--- config.mk ---
export PLATFORM = asap7
export DESIGN_NAME = dec_sync_ctrl_flat
export DESIGN_NICKNAME = d
export VERILOG_FILES = /design/src/rtl/dec_sync_ctrl_if.sv /design/src/rtl/dec_sync_ctrl.sv /design/src/flat_wrapper.sv
export SDC_FILE = /design/constraint.sdc
export NUM_CORES = 1
export LEC_CHECK = 0
export ABC_CLOCK_PERIOD_IN_PS = 580
export BUFFER_PORTS_ARGS = -buffer_cell BUFx2_ASAP7_75t_R
export CELL_PAD_IN_SITES_DETAIL_PLACEMENT = 0
export CELL_PAD_IN_SITES_GLOBAL_PLACEMENT = 2
export CORE_MARGIN = 1
export CORE_UTILIZATION = 38
export CORNER = TC
export DETAILED_ROUTE_END_ITERATION = 10
export PLACE_DENSITY = 0.85
export SYNTH_ARGS = -nofsm -noshare
export SYNTH_HDL_FRONTEND = slang
export SYNTH_SLANG_ARGS = --single-unit
--- constraint.sdc ---
# times in ps, capacitances in fF
create_clock -name clk -period 580 [get_ports clk]
set_input_delay 116 -clock clk [delete_from_list [all_inputs] [get_ports clk]]
set_output_delay 116 -clock clk [all_outputs]
set_load 1 [all_outputs]
--- src/rtl/dec_sync_ctrl_if.sv ---
// Raw-word, aligned-symbol and status bundle for dec_sync_ctrl.
// The master side is the receive front end; the slave side is the controller.
interface dec_sync_ctrl_if;
    logic        raw_valid;
    logic [9:0]  raw_in;
    logic        err_in;
    logic        aligned_valid;
    logic [9:0]  aligned_word;
    logic [3:0]  offset;
    logic        sync_ok;
    logic        rd_load;
    logic        rd_seed;
    logic        stat_clr;
    logic [15:0] los_count;
    logic [15:0] err_count;

    modport master (
        output raw_valid, raw_in, err_in, stat_clr,
        input  aligned_valid, aligned_word, offset, sync_ok, rd_load, rd_seed,
        input  los_count, err_count
    );

    modport slave (
        input  raw_valid, raw_in, err_in, stat_clr,
        output aligned_valid, aligned_word, offset, sync_ok, rd_load, rd_seed,
        output los_count, err_count
    );
endinterface

--- src/rtl/dec_sync_ctrl.sv ---
// Comma search over all 10 bit offsets, symbol alignment and hunt/verify/sync control.
// Define DEC_SYNC_STATS_EN to build the loss-of-sync and errored-symbol counters.
module dec_sync_ctrl #(
    parameter int unsigned COMMA_NEED   = 3,
    parameter int unsigned ERR_MAX      = 4,
    parameter int unsigned GOOD_RECOVER = 4
) (
    input logic            clk,
    input logic            reset,
    dec_sync_ctrl_if.slave bus
);
    localparam logic [1:0] StHunt   = 2'd0;
    localparam logic [1:0] StVerify = 2'd1;
    localparam logic [1:0] StSync   = 2'd2;

    localparam logic [3:0] CommaNeed   = 4'(COMMA_NEED);
    localparam logic [3:0] ErrMax      = 4'(ERR_MAX);
    localparam logic [3:0] GoodRecover = 4'(GOOD_RECOVER);
    localparam logic [6:0] CommaNeg    = 7'b0011111;
    localparam logic [6:0] CommaPos    = 7'b1100000;

    logic [1:0]  state_q, state_d, state_m;
    logic [9:0]  prev_raw_q;
    logic [3:0]  offset_q, offset_d;
    logic [3:0]  comma_cnt_q, comma_cnt_d;
    logic [3:0]  err_cnt_q, err_cnt_d;
    logic [3:0]  good_cnt_q, good_cnt_d;
    logic        av_q;
    logic [9:0]  word_q, word_d;
    logic        seed_q, seed_d;
    logic        rd_load_q, rd_load_d;
    logic        chk_verify_q, chk_verify_d;
    logic        chk_sync_q, chk_sync_d;
    logic        los_evt, err_evt;

    logic [19:0] win;
    logic [9:0]  cand [10];
    logic [9:0]  comma_hit;
    logic        any_hit;
    logic [3:0]  first_k;

    always_comb begin
        win       = {prev_raw_q, bus.raw_in};
        comma_hit = '0;
        for (int k = 0; k < 10; k++) begin
            cand[k]      = win[19-k -: 10];
            comma_hit[k] = (cand[k][9:3] == CommaNeg) || (cand[k][9:3] == CommaPos);
        end
        first_k = '0;
        for (int k = 9; k >= 0; k--) begin
            if (comma_hit[k]) first_k = 4'(k);
        end
        any_hit = |comma_hit;
    end

    always_comb begin
        state_d      = state_q;
        offset_d     = offset_q;
        comma_cnt_d  = comma_cnt_q;
        err_cnt_d    = err_cnt_q;
        good_cnt_d   = good_cnt_q;
        word_d       = word_q;
        seed_d       = seed_q;
        rd_load_d    = 1'b0;
        chk_verify_d = 1'b0;
        chk_sync_d   = 1'b0;
        los_evt      = 1'b0;
        err_evt      = 1'b0;

        // err_in belongs to last cycle's aligned word, so settle that word before the new one.
        if (av_q && chk_verify_q && bus.err_in) begin
            state_d     = StHunt;
            comma_cnt_d = '0;
        end else if (av_q && chk_sync_q) begin
            if (bus.err_in) begin
                err_evt    = 1'b1;
                good_cnt_d = '0;
                err_cnt_d  = (err_cnt_q == 4'hF) ? err_cnt_q : err_cnt_q + 4'd1;
                if (err_cnt_d >= ErrMax) begin
                    state_d   = StHunt;
                    err_cnt_d = '0;
                    los_evt   = 1'b1;
                end
            end else if (good_cnt_q + 4'd1 >= GoodRecover) begin
                good_cnt_d = '0;
                if (err_cnt_q != '0) err_cnt_d = err_cnt_q - 4'd1;
            end else begin
                good_cnt_d = good_cnt_q + 4'd1;
            end
        end

        state_m = state_d;
        if (bus.raw_valid) begin
            case (state_m)
                StHunt: begin
                    if (any_hit) begin
                        offset_d    = first_k;
                        comma_cnt_d = 4'd1;
                        state_d     = StVerify;
                    end
                end
                StVerify: begin
                    if (comma_hit[offset_d]) begin
                        if (comma_cnt_d != 4'hF) comma_cnt_d = comma_cnt_d + 4'd1;
                        if (comma_cnt_d >= CommaNeed) begin
                            state_d     = StSync;
                            comma_cnt_d = '0;
                            rd_load_d   = 1'b1;
                        end
                    end else if (any_hit) begin
                        offset_d    = first_k;
                        comma_cnt_d = 4'd1;
                    end
                end
                default: ;
            endcase
            word_d = cand[offset_d];
            if (comma_hit[offset_d]) seed_d = (cand[offset_d][9:3] == CommaNeg);
            chk_verify_d = (state_m == StVerify) && !comma_hit[offset_d];
            chk_sync_d   = (state_m == StSync);
        end
    end

    always_ff @(posedge clk or negedge reset) begin
        if (!reset) begin
            state_q      <= StHunt;
            prev_raw_q   <= '0;
            offset_q     <= '0;
            comma_cnt_q  <= '0;
            err_cnt_q    <= '0;
            good_cnt_q   <= '0;
            av_q         <= 1'b0;
            word_q       <= '0;
            seed_q       <= 1'b0;
            rd_load_q    <= 1'b0;
            chk_verify_q <= 1'b0;
            chk_sync_q   <= 1'b0;
        end else begin
            if (bus.raw_valid) prev_raw_q <= bus.raw_in;
            state_q      <= state_d;
            offset_q     <= offset_d;
            comma_cnt_q  <= comma_cnt_d;
            err_cnt_q    <= err_cnt_d;
            good_cnt_q   <= good_cnt_d;
            av_q         <= bus.raw_valid;
            word_q       <= word_d;
            seed_q       <= seed_d;
            rd_load_q    <= rd_load_d;
            chk_verify_q <= chk_verify_d;
            chk_sync_q   <= chk_sync_d;
        end
    end

    assign bus.aligned_valid = av_q;
    assign bus.aligned_word  = word_q;
    assign bus.offset        = offset_q;
    assign bus.sync_ok       = (state_q == StSync);
    assign bus.rd_load       = rd_load_q;
    assign bus.rd_seed       = seed_q;

`ifdef DEC_SYNC_STATS_EN
    logic [15:0] los_count_q, err_count_q;

    always_ff @(posedge clk or negedge reset) begin
        if (!reset) begin
            los_count_q <= '0;
            err_count_q <= '0;
        end else if (bus.stat_clr) begin
            los_count_q <= '0;
            err_count_q <= '0;
        end else begin
            if (los_evt && los_count_q != 16'hFFFF) los_count_q <= los_count_q + 16'd1;
            if (err_evt && err_count_q != 16'hFFFF) err_count_q <= err_count_q + 16'd1;
        end
    end

    assign bus.los_count = los_count_q;
    assign bus.err_count = err_count_q;
`else
    logic unused_stat;
    assign unused_stat   = bus.stat_clr ^ los_evt ^ err_evt;
    assign bus.los_count = '0;
    assign bus.err_count = '0;
`endif
endmodule

--- src/flat_wrapper.sv ---
// flat-port wrapper written by rule: the top's interface ports become plain ports
module dec_sync_ctrl_flat 
#(
    parameter int unsigned COMMA_NEED   = 3,
    parameter int unsigned ERR_MAX      = 4,
    parameter int unsigned GOOD_RECOVER = 4
)
  (clk, reset, bus_raw_valid, bus_raw_in, bus_err_in, bus_stat_clr, bus_aligned_valid, bus_aligned_word, bus_offset, bus_sync_ok, bus_rd_load, bus_rd_seed, bus_los_count, bus_err_count);
  dec_sync_ctrl_if bus_i ();
  input logic clk;
  input logic reset;
  input wire logic [$bits(bus_i.raw_valid)-1:0] bus_raw_valid;
  input wire logic [$bits(bus_i.raw_in)-1:0] bus_raw_in;
  input wire logic [$bits(bus_i.err_in)-1:0] bus_err_in;
  input wire logic [$bits(bus_i.stat_clr)-1:0] bus_stat_clr;
  output wire logic [$bits(bus_i.aligned_valid)-1:0] bus_aligned_valid;
  output wire logic [$bits(bus_i.aligned_word)-1:0] bus_aligned_word;
  output wire logic [$bits(bus_i.offset)-1:0] bus_offset;
  output wire logic [$bits(bus_i.sync_ok)-1:0] bus_sync_ok;
  output wire logic [$bits(bus_i.rd_load)-1:0] bus_rd_load;
  output wire logic [$bits(bus_i.rd_seed)-1:0] bus_rd_seed;
  output wire logic [$bits(bus_i.los_count)-1:0] bus_los_count;
  output wire logic [$bits(bus_i.err_count)-1:0] bus_err_count;
  assign bus_i.raw_valid = bus_raw_valid;
  assign bus_i.raw_in = bus_raw_in;
  assign bus_i.err_in = bus_err_in;
  assign bus_i.stat_clr = bus_stat_clr;
  assign bus_aligned_valid = bus_i.aligned_valid;
  assign bus_aligned_word = bus_i.aligned_word;
  assign bus_offset = bus_i.offset;
  assign bus_sync_ok = bus_i.sync_ok;
  assign bus_rd_load = bus_i.rd_load;
  assign bus_rd_seed = bus_i.rd_seed;
  assign bus_los_count = bus_i.los_count;
  assign bus_err_count = bus_i.err_count;
  dec_sync_ctrl #(.COMMA_NEED(COMMA_NEED), .ERR_MAX(ERR_MAX), .GOOD_RECOVER(GOOD_RECOVER)) u_core (.clk(clk), .reset(reset), .bus(bus_i));
endmodule
# == Word level (Yosys, flattened, before mapping) ==
# Cells that the tools add are included.
# classes
add_sub_neg,4
order_cmp,6
n_eq_ne,26
n_mux,53
bitwise,2
n_reduce_logical,23
# ops
operator,count
$mux W4,29
$eq A7 B5 Y1 const B,11
$eq A7 B7 Y1 const B,10
$bmux W10 S4,1
$mux W10,2
$mux W2,8
$pmux W4 S2,2
$add A4 B1 Y4 const B,3
$logic_or A1 B1 Y1,10
$lt A4 B5 Y1 const B,2
$reduce_or A10 Y1,1
$bmux W1 S4,2
$ge A4 B3 Y1 const B,2
$mux W1,8
$ge A5 B5 Y1 const B,1
$not A4 Y5,1
$eq A2 B2 Y1 const B,2
$eq A4 B4 Y1 const B,1
$ge A4 B2 Y1 const B,1
$logic_and A1 B1 Y1,4
$ne A4 B4 Y1 const B,1
$pmux W2 S2,1
$reduce_and A2 Y1,2
$reduce_and A4 Y1,1
other kinds (7),8
# totals
ff_bits,43

# == Logic depth before layout (Yosys ltp) ==
# Gate-level depths: netlist (run 1).
# depth
word_depth,21
depth_mapped,14
ltp_nobuf,12

# == Worst setup path before layout (run 1) ==
# Ideal clock, no wire load.
# synth_path
path_type,in2reg
from,in bus_raw_in[6]
to,"reg u_core.seed_q, in the netlist u_core.bus.rd_seed"
setup_time_ps,19.0
arrival_ps,543.9
setup_slack_ps,17.2
cell_stages,14
path_cell_list,BUFx6f OR3x1 OR4x1 AO33x2 OA31x2 OA31x2 AOI221x1 NOR2x2 BUFx12f AO221x1 OAI21x1 AO211x2 AND4x1 AO31x2
# synth_between
elab_chain_cells,21
elab_cells_between_ends,34
# synth_rtl
element,line_no,rtl
"start, declared",flat_wrapper.sv:13,input wire logic [$bits(bus_i.raw_in)-1:0] bus_raw_in;
$eq A7 B5 Y1 / $eq A7 B7 Y1 (equally long branches),dec_sync_ctrl.sv:47,comma_hit[k] = (cand[k][9:3] == CommaNeg) || (cand[k][9:3] == CommaPos);
$logic_or A1 B1 Y1,dec_sync_ctrl.sv:47,
$mux W4 (10 in series),dec_sync_ctrl.sv:51,if (comma_hit[k]) first_k = 4'(k);
$mux W4,"dec_sync_ctrl.sv:96, dec_sync_ctrl.sv:110",
$mux W4,dec_sync_ctrl.sv:103,if (comma_hit[offset_d]) begin
$pmux W4 S2,dec_sync_ctrl.sv:94,case (state_m)
$mux W4,dec_sync_ctrl.sv:93,if (bus.raw_valid) begin
$not A4 Y5 (implied by the code),dec_sync_ctrl.sv:118,if (comma_hit[offset_d]) seed_d = (cand[offset_d][9:3] == CommaNeg);
$bmux W10 S4,dec_sync_ctrl.sv:118,
$mux W10 (implied by the code) (2 in series),dec_sync_ctrl.sv:118,
$eq A7 B5 Y1,dec_sync_ctrl.sv:118,
"end signal, assigned",dec_sync_ctrl.sv:134,seed_q <= 1'b0;
"end signal, assigned",dec_sync_ctrl.sv:147,seed_q <= seed_d;
"end, declared",dec_sync_ctrl.sv:30,"logic seed_q, seed_d;"
# Parallel ways exist; a longest one is shown, timed or not. The select of a mux whose other input is x is not followed.
# A chain may end at the register's enable or synchronous reset.

# == Worst setup path after layout (run 1) ==
# layout_path
from,reg u_core.prev_raw_q[2]
to,"reg u_core.seed_q, in the netlist u_core.bus.rd_seed"
# layout_between
elab_chain_cells,19
elab_cells_between_ends,44
# layout_rtl
element,line_no,rtl
"start, declared",dec_sync_ctrl.sv:23,logic [9:0] prev_raw_q;
"start signal, assigned",dec_sync_ctrl.sv:139,if (bus.raw_valid) prev_raw_q <= bus.raw_in;
$eq A7 B5 Y1 / $eq A7 B7 Y1 (equally long branches),dec_sync_ctrl.sv:47,
$logic_or A1 B1 Y1,dec_sync_ctrl.sv:47,
$mux W4 (8 in series),dec_sync_ctrl.sv:51,
$mux W4,"dec_sync_ctrl.sv:96, dec_sync_ctrl.sv:110",
$mux W4,dec_sync_ctrl.sv:103,
$pmux W4 S2,dec_sync_ctrl.sv:94,
$mux W4,dec_sync_ctrl.sv:93,
$not A4 Y5 (implied by the code),dec_sync_ctrl.sv:118,
$bmux W10 S4,dec_sync_ctrl.sv:118,
$mux W10 (implied by the code) (2 in series),dec_sync_ctrl.sv:118,
$eq A7 B5 Y1,dec_sync_ctrl.sv:118,
# Parallel ways exist; a longest one is shown, timed or not. The select of a mux whose other input is x is not followed.

==> results of run 1 <==
==> cell usage after synthesis (2+ instances only) <==
master and number:
AND2x2 24, AND3x1 33, AND4x1 12, AND5x1 8
AO211x2 7, AO21x1 43, AO221x1 8, AO22x1 3
AO31x2 3, AO32x1 3, AOI211x1 14, AOI21x1 8
AOI221x1 4, BUFx12f 2, BUFx2 52, BUFx3 6
BUFx6f 4, DFFASRHQNx1 41, INVx1 42, NAND2x1 31
NAND3x1 2, NOR2x1 12, NOR2x2 3, NOR3x1 2
OA211x2 16, OA21x2 33, OA31x2 2, OA33x2 2
OAI21x1 9, OAI22x1 3, OR2x2 10, OR3x1 20
OR4x1 13, OR5x1 9
==> cells by family (layout without fill, tap and decap cells) <==
kind of cell,Yosys count,after routing,share of synthesized area (%)
AND/OR/NAND/NOR,181,181,28.66
other,2,73,0.1451
AO/OA/AOI/OAI,160,160,33.08
buffers and inverters,108,136,12.33
flip-flops,41,41,25.78
==> power groups by stage <==
stage               combinational, mW  clock [mW]  sequential (mW)
floorplan                       0.332           0            0.131
global placement                0.408           0            0.137
detailed placement              0.410           0            0.137
CTS                             0.411      0.0530            0.135
global route                    0.430      0.0553            0.137
finish                          0.411      0.0518            0.135
==> registers in the layout (all words and copies together) (netlist names), 2 cells and up <==
signal	cells
u_core.prev_raw_q	10
u_core.good_cnt_q	2
u_core.comma_cnt_q	4
u_core.state_q	2
u_core.bus.offset	4
u_core.err_cnt_q	4
u_core.bus.aligned_word	10
==> through the flow <==
stage | setup slack, ps | setup TNS (ps)
6_report | 18.60 | 0
5_1_grt | 8.416 | 0
4_1_cts | 22.50 | 0
3_5_place_dp | -4.106 | -4.106
3_3_place_gp | -3.435 | -3.435
2_1_floorplan | 17.15 | 0
==> routing by layer <==
layer  part of all wire (%)  routed length [um]  track usage, %  vias up
M1                        -                   -               -     1895
M2                       40                 570           18.29     2756
M3                       50                 718           17.40      229
M4                      6.8                  97           2.000       49
M5                      2.8                  40           1.910        0
M6                        0                   0               0        0
M7                        0                   0               0        -
==> critical path: cells and delay by family, from the launching register on <==
family                 cells  cell delay (ps)
AOI/OAI and AO/OA          6              192
and+or+nand+nor            5              189
DFF                        1               95
buffers and inverters      2               63
==> area by class of cell <==
class	instances	area (um^2)	share of cell area, %
Clock buffer	6	0.7144	1.039
Clock inverter	1	0.07290	0.1060
Inverter	43	1.895	2.757
Multi-Input combinational cell	341	37.22	54.15
Sequential cell	41	15.54	22.61
Tap cell	92	2.683	3.902
Tie cell	73	3.193	4.645
Timing Repair Buffer	86	7.421	10.80
==> worst paths after layout <==
kind	end	slack (ps)	cells past startpoint
setup reg to reg	u_core.bus.rd_seed$_DFFE_PN0P_	19	13
max in group asynchronous	u_core.prev_raw_q[0]$_DFFE_PN0P_	450	1
min in group asynchronous	u_core.err_cnt_q[0]$_DFFE_PN0P_	91	1
hold reg to reg	u_core.comma_cnt_q[1]$_DFF_PN0_	57	1
setup / recovery	u_core.bus.rd_seed$_DFFE_PN0P_	19	13
hold / removal	u_core.comma_cnt_q[1]$_DFF_PN0_	57	1
==> flow_summary.yaml, run 1 <==
timing:
  worst_slew_pin_slew_ps: 189.8
  fmaxAchievable_mhz: 1781
  skew_ps: 3.474
  relSlewSlack_pct: 40.68
  hold_slack_ps: 57.11
  finalCritPeriodShare_pct: 96.79
  final-hold-violation-count: 0
  post-route-min-period_ps: 561.4
  grt_setup_unrepaired: "false"
  setup_viol: 0
  maxSlewViolCount: 0
setup_path:
  reg2reg_from: "u_core.prev_raw_q[2]$_DFFE_PN0P_"
  cpMaxStageDelayCell: "DFFASRHQNx1"
  critPathCaptureType: "register"
  worstPathRequired_ps: 622
  path_cells: "INVx1, OR5x1, OA211x2, OA21x2, OA31x2, OA211x2, NOR2x2, BUFx6f, AND3x1, AND2x2, AO211x2, AND4x1, AO31x2"
  startpoint: "u_core.prev_raw_q[2]$_DFFE_PN0P_"
  worstSetupPathType: "register to register"
  cp_max_fo: 17
  critical_path.max_stage_delay_ps: 95
  crit_top_cell: "OA211x2"
  critPathArrivalTime_ps: 603
  cp-start-kind: "register"
clock_network:
  numCtsBuffers: 5
  root_buffer: "BUFx4"
  cts.sinks: 41
  cts_max_level: 2
  cts_setup_buffers: 0
  clockBufferDepth: 2
  clock_latency_ps: 59
  post_cts_resize_count: 0
  cts_tree: "done"
  cts_hold_buf: 0
  path_clk_slew_ps: 25
synth:
  syn_avg_cell_area_um2: 0.1225
  synthArstFlopShare_pct: 100.0
  yosysTopAreaCellShare_pct: 25.78
  syn_area_um2: 60.29
  synth_top_area_cell: "DFFASRHQNx1"
  ys_warn_count: 1
  yosys-top-cells-area: "DFFASRHQNx1 (26%), BUFx2 (6.3%), AO21x1 (6.2%)"
  yosysSeqAreaShare_pct: 25.78
  synthFlopType: "DFFASRHQNx1"
  synth-seq-cells: 41
  synthCells: 492
  ys_types: 42
drt:
  drtAntennaViolNets: 0
  drc_errors: 0
  post_drt_wl_per_cell_um: 2.088
  avgViaCountPerCell: 7.217
  wl_mm: 1.426
  vias: 4929
  drt-initial-drc-count: 126
  firstDrtPassIters: 4
power:
  vdd_drop_max_v: 0.001696
  p_clk_share_pct: 8.7
  seq_power_share_pct: 22.6
  p_leak_nw: 52.30
  internal-power_uw: 339.9
  finalPower_uw: 597.5
  power.switching_uw: 257.6
  pwr-share-comb_pct: 68.8
  powerDensity_nw_per_um2: 8692
  switching_share_pct: 43.11
flow_run:
  maxCapViolCount: 0
finish:
  final_common_cell: "BUFx3"
  synthToLayoutAreaGrowth_pct: 14.03
  drive_gt1_share_pct: 33.33
  nFillCells: 845
  fin_area_um2: 68.74
  nets: 606
  final_cell_mix: "BUFx3 (49), AO21x1 (43), INVx1 (42), DFFASRHQNx1 (41), TIEHIx1 (41)"
  instances_no_fill: 683
  diodes: 0
  finalCoreUtilization_pct: 44.18
placement:
  gp_congestion: 0.5615
  place_inst: 676
  place_area_um2: 67.96
  dp_hpwl_mm: 1.142
  numPortBuffers: 31
min_path:
  hold_path.class: "register to register"
  min_from: "u_core.comma_cnt_q[1]$_DFF_PN0_"
floorplanning:
  rows: 46
  die_area_um2: 213.0
  start_util_pct: 38.75
  io_pins: 65
  die_h_um: 14.60
  die_w_um: 14.60
  core_um2: 155.6
grt:
  grt.total_usage_pct: 8.205
  grt_pass1_vias: 4559
  grt_pass1_wl_mm: 2.245
  grt-ovfl-total: 0
  grt_max_degree: 42
outcome:
  status: "complete, no violations"
Note: power is estimated with default switching activity, not from simulation.
==> inputs of run 2 (changes only) <==
--- a/config.mk
+++ b/config.mk
@@ -5,15 +5,15 @@
 export SDC_FILE = /design/constraint.sdc
 export NUM_CORES = 1
 export LEC_CHECK = 0
-export ABC_CLOCK_PERIOD_IN_PS = 580
+export ABC_CLOCK_PERIOD_IN_PS = 451
 export BUFFER_PORTS_ARGS = -buffer_cell BUFx2_ASAP7_75t_R
 export CELL_PAD_IN_SITES_DETAIL_PLACEMENT = 0
 export CELL_PAD_IN_SITES_GLOBAL_PLACEMENT = 2
 export CORE_MARGIN = 1
-export CORE_UTILIZATION = 38
+export CORE_UTILIZATION = 34
 export CORNER = TC
 export DETAILED_ROUTE_END_ITERATION = 10
-export PLACE_DENSITY = 0.85
+export PLACE_DENSITY = 0.81
 export SYNTH_ARGS = -nofsm -noshare
 export SYNTH_HDL_FRONTEND = slang
 export SYNTH_SLANG_ARGS = --single-unit
==> constraint.sdc (replaced) <==
# times in ps, capacitances in fF
create_clock -name clk -period 451 [get_ports clk]
set_input_delay 90.2 -clock clk [delete_from_list [all_inputs] [get_ports clk]]
set_output_delay 90.2 -clock clk [all_outputs]
set_load 1 [all_outputs]
==> run 2 against run 1 <==
  * The run now ends with setup timing unresolved
  * First-iteration DRC count shrank 4.8%
  * Clock skew grew 0.065 ps
  * Via count increased by 13%
  * Clock power up 32%
  * Sequential power increased by 19%
  * Count of clock-buffer cells in the layout unchanged
  * Design area increased by 15%
  * Routed wire length rose by 13%
  * Total power increased by 47%
  * Register-to-register slack lost 86 ps
  * Critical path depth up 1
==> flow_summary.yaml, run 2 (synthesized netlist as in run 1, its figures left out) <==
finish:
  instances_no_fill: 787
  drive_gt1_share_pct: 44.27
  nFillCells: 934
  final_cell_mix: "BUFx3 (128), AO21x1 (42), INVx1 (41), DFFASRHQNx1 (41), TIEHIx1 (41)"
  synthToLayoutAreaGrowth_pct: 31.54
  final_common_cell: "BUFx3"
  nets: 704
  fin_area_um2: 79.30
  diodes: 0
placement:
  place_area_um2: 74.68
  dpl_worst_slack_ps: -97.73
  numPortBuffers: 31
  gp_congestion: 0.5940
  dp_hpwl_mm: 1.248
  place_inst: 752
setup_path:
  worstPathRequired_ps: 494
  rr_worst_depth: 14
  cp_max_fo: 12
  critPathArrivalTime_ps: 562
  worstSetupPathType: "register to register"
  startpoint: "u_core.prev_raw_q[1]$_DFFE_PN0P_"
  cp-start-kind: "register"
  critPathCaptureType: "register"
  timing.rr.end: "u_core.bus.rd_seed$_DFFE_PN0P_"
  reg2reg_from: "u_core.prev_raw_q[1]$_DFFE_PN0P_"
  reg2reg_slack_ps: -68
grt:
  m3_usage_pct: 18.26
  grt_pass1_wl_mm: 2.495
  grt-ovfl-total: 0
  grt.busiest_layer: "M2"
  gr-usage-m2_pct: 18.49
  grt_max_degree: 42
  grt.m4_usage_pct: 1.934
  grt.total_usage_pct: 8.390
  grt_pass1_vias: 5066
clock_network:
  path_clk_slew_ps: 25
  clockBufferDepth: 2
  cts_tree: "done"
  cts.sinks: 41
  numCtsBuffers: 5
  root_buffer: "BUFx4"
  clock_latency_ps: 59
  cts_max_level: 2
  cts_hold_buf: 0
power:
  power.switching_uw: 362.4
  powerDensity_nw_per_um2: 11090
  internal-power_uw: 517.1
  p_leak_nw: 69.33
  pwr-share-comb_pct: 73.9
  p_clk_share_pct: 7.8
  vdd_drop_max_v: 0.002373
  seq_power_share_pct: 18.4
  switching_share_pct: 41.21
drt:
  firstDrtPassIters: 4
  drc_errors: 0
  drtAntennaViolNets: 0
  avgViaCountPerCell: 7.076
  drt-initial-drc-count: 120
  wl_mm: 1.611
  vias: 5569
  post_drt_wl_per_cell_um: 2.047
timing:
  fmaxAchievable_mhz: 1927
  relSlewSlack_pct: 41.23
  maxSlewViolCount: 0
  worst_slew_pin_slew_ps: 188.1
  final-hold-violation-count: 0
  fin_ws_ps: -67.88
  grt_setup_unrepaired: "true"
  finalCritPeriodShare_pct: 115.1
  post-route-min-period_ps: 518.9
  setup_viol: 12
  skew_ps: 3.539
outcome:
  status: "complete, but fails checks"
  violations: "setup timing"
floorplanning:
  core_um2: 175.7
  io_pins: 65
  die_h_um: 15.32
  die_w_um: 15.32
  rows: 49
  die_area_um2: 234.6
  start_util_pct: 34.30
min_path:
  holdPathStages: 2
  worstHoldEndpoint: "u_core.prev_raw_q[0]$_DFFE_PN0P_"
  min_from: "bus_raw_in[0]"
  hold_path.class: "primary input to register"
flow_run:
  maxCapViolCount: 0
==> run 2: cell count changes in the layout (fill, tap and decap cells not counted), sizes merged <==
| cell | change |
|---|---|
| BUF | +97 |
| NOR2 | +1 |
==> run 2: layer usage <==
layer | part of all wire [%] | wire (um) | vias up
M2 | 36 | 587 | 3076
M1 | - | - | 2091
M3 | 52 | 838 | 354
M7 | 0 | 0 | -
M5 | 2.9 | 47 | 0
M4 | 8.5 | 137 | 48
M6 | 0 | 0 | 0
==> run 2: worst max-delay path, cell delays in order, from the launching register on <==
cell and delay [ps]:
DFFASRHQNx1 63, BUFx6f 25, OR2x6 30, OR5x1 53, AO33x2 45, OA31x2 25
OA31x2 28, OA211x2 37, BUFx6f 22, OR2x6 33, AOI211x1 26, OA21x2 29
AO211x2 24, AND4x1 32, AO31x2 22
==> run 2: area by class of cell <==
type / instances / area, um^2 / area share, %
Clock buffer: 6 / 0.7144 / 0.9009
Clock inverter: 1 / 0.07290 / 0.09193
Inverter: 43 / 1.910 / 2.409
Multi-Input combinational cell: 342 / 38.08 / 48.02
Sequential cell: 41 / 15.54 / 19.60
Tap cell: 98 / 2.858 / 3.604
Tie cell: 73 / 3.193 / 4.026
Timing Repair Buffer: 183 / 16.93 / 21.35
==> run 2: how the worst max path moves through the flow <==
stage,endpoint,slack (ps),cells past startpoint
4_1_cts,u_core.bus.rd_seed$_DFFE_PN0P_,-67,14
3_5_place_dp,u_core.bus.rd_seed$_DFFE_PN0P_,-98,13
6_report,u_core.bus.rd_seed$_DFFE_PN0P_,-68,14
3_3_place_gp,u_core.bus.rd_seed$_DFFE_PN0P_,-95,13
2_1_floorplan,u_core.bus.rd_seed$_DFFE_PN0P_,-80,14
5_1_grt,u_core.bus.rd_seed$_DFFE_PN0P_,-77,14
==> run 2: power groups by stage <==
| stage | Clock [mW] | Combinational [mW] | Sequential [mW] |
|---|---|---|---|
| detailed placement | 0 | 0.595 | 0.167 |
| CTS | 0.0703 | 0.640 | 0.162 |
| floorplan | 0 | 0.435 | 0.169 |
| global route | 0.0732 | 0.674 | 0.163 |
| finish | 0.0682 | 0.650 | 0.161 |
| global placement | 0 | 0.591 | 0.166 |
==> run 2: what timing repair did <==
| item | in CTS | in global routing |
|---|---|---|
| endpoints found under the setup margin | 12 | 12 |
| pin swaps | 23 | 19 |
| cloned | 5 | 0 |
| setup buffers | 21 | 3 |
| resized for setup | 24 | 5 |
| endpoints found under the hold margin | 0 | 0 |
==> run 2: through the flow <==
stage	setup TNS, ps	utilization (%)	hold slack [ps]	power [mW]
2_1_floorplan	-523.9	-	54.67	0.6034
3_3_place_gp	-891.6	42.49	56.91	0.7571
3_5_place_dp	-941.1	42.49	59.79	0.7613
4_1_cts	-559.7	44.82	49.33	0.8719
5_1_grt	-729.2	45.12	47.32	0.9109
6_report	-613.3	45.12	51.11	0.8796
==> inputs of run 3 (changes only) <==
--- a/config.mk
+++ b/config.mk
@@ -13,6 +13,7 @@
 export CORE_UTILIZATION = 34
 export CORNER = TC
 export DETAILED_ROUTE_END_ITERATION = 10
+export MAX_ROUTING_LAYER = M5
 export PLACE_DENSITY = 0.81
 export SYNTH_ARGS = -nofsm -noshare
 export SYNTH_HDL_FRONTEND = slang
==> constraint.sdc (replaced) <==
# times in ps, capacitances in fF
create_clock -name clk -period 451 [get_ports clk]
set_input_delay 90.2 -clock clk [delete_from_list [all_inputs] [get_ports clk]]
set_output_delay 90.2 -clock clk [all_outputs]
set_load 10 [all_outputs]
==> run 3 against run 2 <==
  * The run still ends with setup timing unresolved
  * Non-clock buffer count shrank 4
  * Utilization shrank 0.17 points
  * Critical path depth is the same
  * Total power grew 11%
  * Clock power grew 13%
  * Flip-flop and latch count is the same
  * Die area is the same
  * Clock skew grew 0.17 ps
  * Sequential power is essentially flat
  * Design area shrank 0.37%
  * Count of clock-buffer cells in the layout grew 1
  * Largest cell class unchanged
  * Largest power group unchanged
==> flow_summary.yaml, run 3 (synthesized netlist as in run 1, its figures left out) <==
grt:
  grt_max_degree: 42
  grt.total_usage_pct: 10.34
  grt.m4_usage_pct: 1.694
  grt-ovfl-total: 0
  grt_pass1_vias: 4869
  m3_usage_pct: 16.46
  gr-usage-m2_pct: 18.22
  grt_pass1_wl_mm: 2.372
  grt.busiest_layer: "M2"
finish:
  diodes: 0
  finalCoreUtilization_pct: 44.96
  seq_area_um2: 15.54
  nFillCells: 967
  synthToLayoutAreaGrowth_pct: 31.05
  multiInputGateArea_um2: 37.82
  nets: 699
  final_common_cell: "BUFx3"
  final_cell_mix: "BUFx3 (121), AO21x1 (42), DFFASRHQNx1 (41), TIEHIx1 (41), INVx1 (39)"
  drive_gt1_share_pct: 44.38
setup_path:
  critPathCaptureType: "register"
  worstSetupPathType: "register to register"
  cp_max_fo: 7
  critPathArrivalTime_ps: 563
  worstPathRequired_ps: 497
  cp-start-kind: "register"
power:
  switching_share_pct: 45.34
  powerDensity_nw_per_um2: 12400
  power.switching_uw: 444.2
  vdd_drop_max_v: 0.002616
  internal-power_uw: 535.5
  seq_power_share_pct: 16.8
  p_clk_share_pct: 7.9
  p_leak_nw: 68.45
  pwr-share-comb_pct: 75.4
clock_network:
  clockBufferDepth: 2
  path_clk_slew_ps: 26
  clock_latency_ps: 60
  cts_tree: "done"
  numCtsBuffers: 5
  root_buffer: "BUFx4"
  cts_max_level: 2
  cts.sinks: 41
timing:
  maxSlewViolCount: 0
  final-hold-violation-count: 0
  fin_ws_ps: -65.53
  finalCritPeriodShare_pct: 114.5
  relSlewSlack_pct: 42.13
  post-route-min-period_ps: 516.5
  skew_ps: 3.706
  grt_setup_unrepaired: "true"
  worst_slew_pin_slew_ps: 185.2
  setup_viol: 12
  fmaxAchievable_mhz: 1936
drt:
  wl_mm: 1.555
  vias: 5445
  drt-initial-drc-count: 185
  post_drt_wl_per_cell_um: 1.986
  drtAntennaViolNets: 0
  firstDrtPassIters: 4
  drc_errors: 0
  avgViaCountPerCell: 6.954
placement:
  dp_hpwl_mm: 1.233
  numPortBuffers: 31
  dpl_worst_slack_ps: -92.48
  gp_congestion: 0.6708
floorplanning:
  start_util_pct: 34.30
  io_pins: 65
  rows: 49
  die_w_um: 15.32
  die_h_um: 15.32
  die_area_um2: 234.6
  core_um2: 175.7
min_path:
  hold_path.class: "primary input to register"
outcome:
  status: "complete, but fails checks"
  violations: "setup timing"
flow_run:
  maxCapViolCount: 0
run 3: changes by cell type in the layout (fill, tap and decap cells not counted), sizes merged:
| cell | delta |
|---|---|
| NOR2 | -1 |
| BUF | -3 |
run 3: routing by layer:
layer  up-vias  wire (um)  share of wire [%]
M1        2082          -                  -
M6           0          0                  0
M5           0         54                3.5
M3         348        782                 50
M7           -          0                  0
M4          54        133                8.6
M2        2961        584                 38
run 3: power by group through the flow:
stage               Sequential [mW]  Combinational (mW)  Clock, mW
detailed placement            0.169               0.695          0
floorplan                     0.169               0.518          0
global route                  0.167               0.766     0.0818
CTS                           0.164               0.712     0.0788
finish                        0.164               0.738     0.0772
global placement              0.168               0.693          0
run 3: worst max-delay path: stages (launching register included):
cell	delay (ps)
DFFASRHQNx1	64
BUFx6f	26
OR2x2	29
OR5x1	52
AO33x2	44
OA31x2	26
OA31x2	28
OA211x2	44
BUFx6f	23
OR3x1	29
OA211x2	35
OR3x1	30
AOI22x1	20
OA21x2	26
AO31x2	23
run 3: area by class of cell:
type | count | area share (%)
repair buffers | 179 | 21.09
tie cells | 73 | 4.041
multi-input cells | 341 | 47.87
flip-flops and latches | 41 | 19.67
clock inverters | 1 | 0.1292
well taps | 98 | 3.617
inverters | 43 | 2.454
clock buffers | 7 | 1.126
run 3: per-stage QoR:
stage | TNS (ps) | std cells | hold slack [ps] | power [mW] | instance area [um^2]
after floorplan | -535.6 | 563 | 54.67 | 0.6869 | 63.80
after global placement | -852.4 | 753 | 57.07 | 0.8614 | 74.84
after CTS | -554.1 | 774 | 49.85 | 0.9555 | 77.33
after global routing | -707.1 | 783 | 48.29 | 1.015 | 79.01
after detailed placement | -882.2 | 753 | 57.82 | 0.8636 | 74.84
final | -559.6 | 783 | 51.33 | 0.9798 | 79.01
run 3: what timing repair did:
action | in CTS | in global routing
hold buffers | 0 | 0
endpoints found under the hold margin | 0 | 0
pin swaps | 22 | 26
gates resized for setup | 7 | 24
endpoints found under the setup margin | 12 | 12
gates cloned | 0 | 1
setup buffers | 13 | 8
run 3: worst paths after layout:
| check | start | end | slack (ps) | cells past startpoint |
|---|---|---|---|---|
| setup reg to reg | u_core.prev_raw_q[1]$_DFFE_PN0P_ | u_core.bus.rd_seed$_DFFE_PN0P_ | -66 | 14 |
| max in group asynchronous | reset | u_core.prev_raw_q[8]$_DFFE_PN0P_ | 350 | 1 |
| hold reg to reg | u_core.comma_cnt_q[1]$_DFF_PN0_ | u_core.comma_cnt_q[1]$_DFF_PN0_ | 56 | 1 |
| min in group asynchronous | reset | u_core.good_cnt_q[1]$_DFFE_PN0P_ | 62 | 1 |
| setup / recovery | u_core.prev_raw_q[1]$_DFFE_PN0P_ | u_core.bus.rd_seed$_DFFE_PN0P_ | -66 | 14 |
| hold / removal | bus_raw_in[0] | u_core.prev_raw_q[0]$_DFFE_PN0P_ | 51 | 2 |
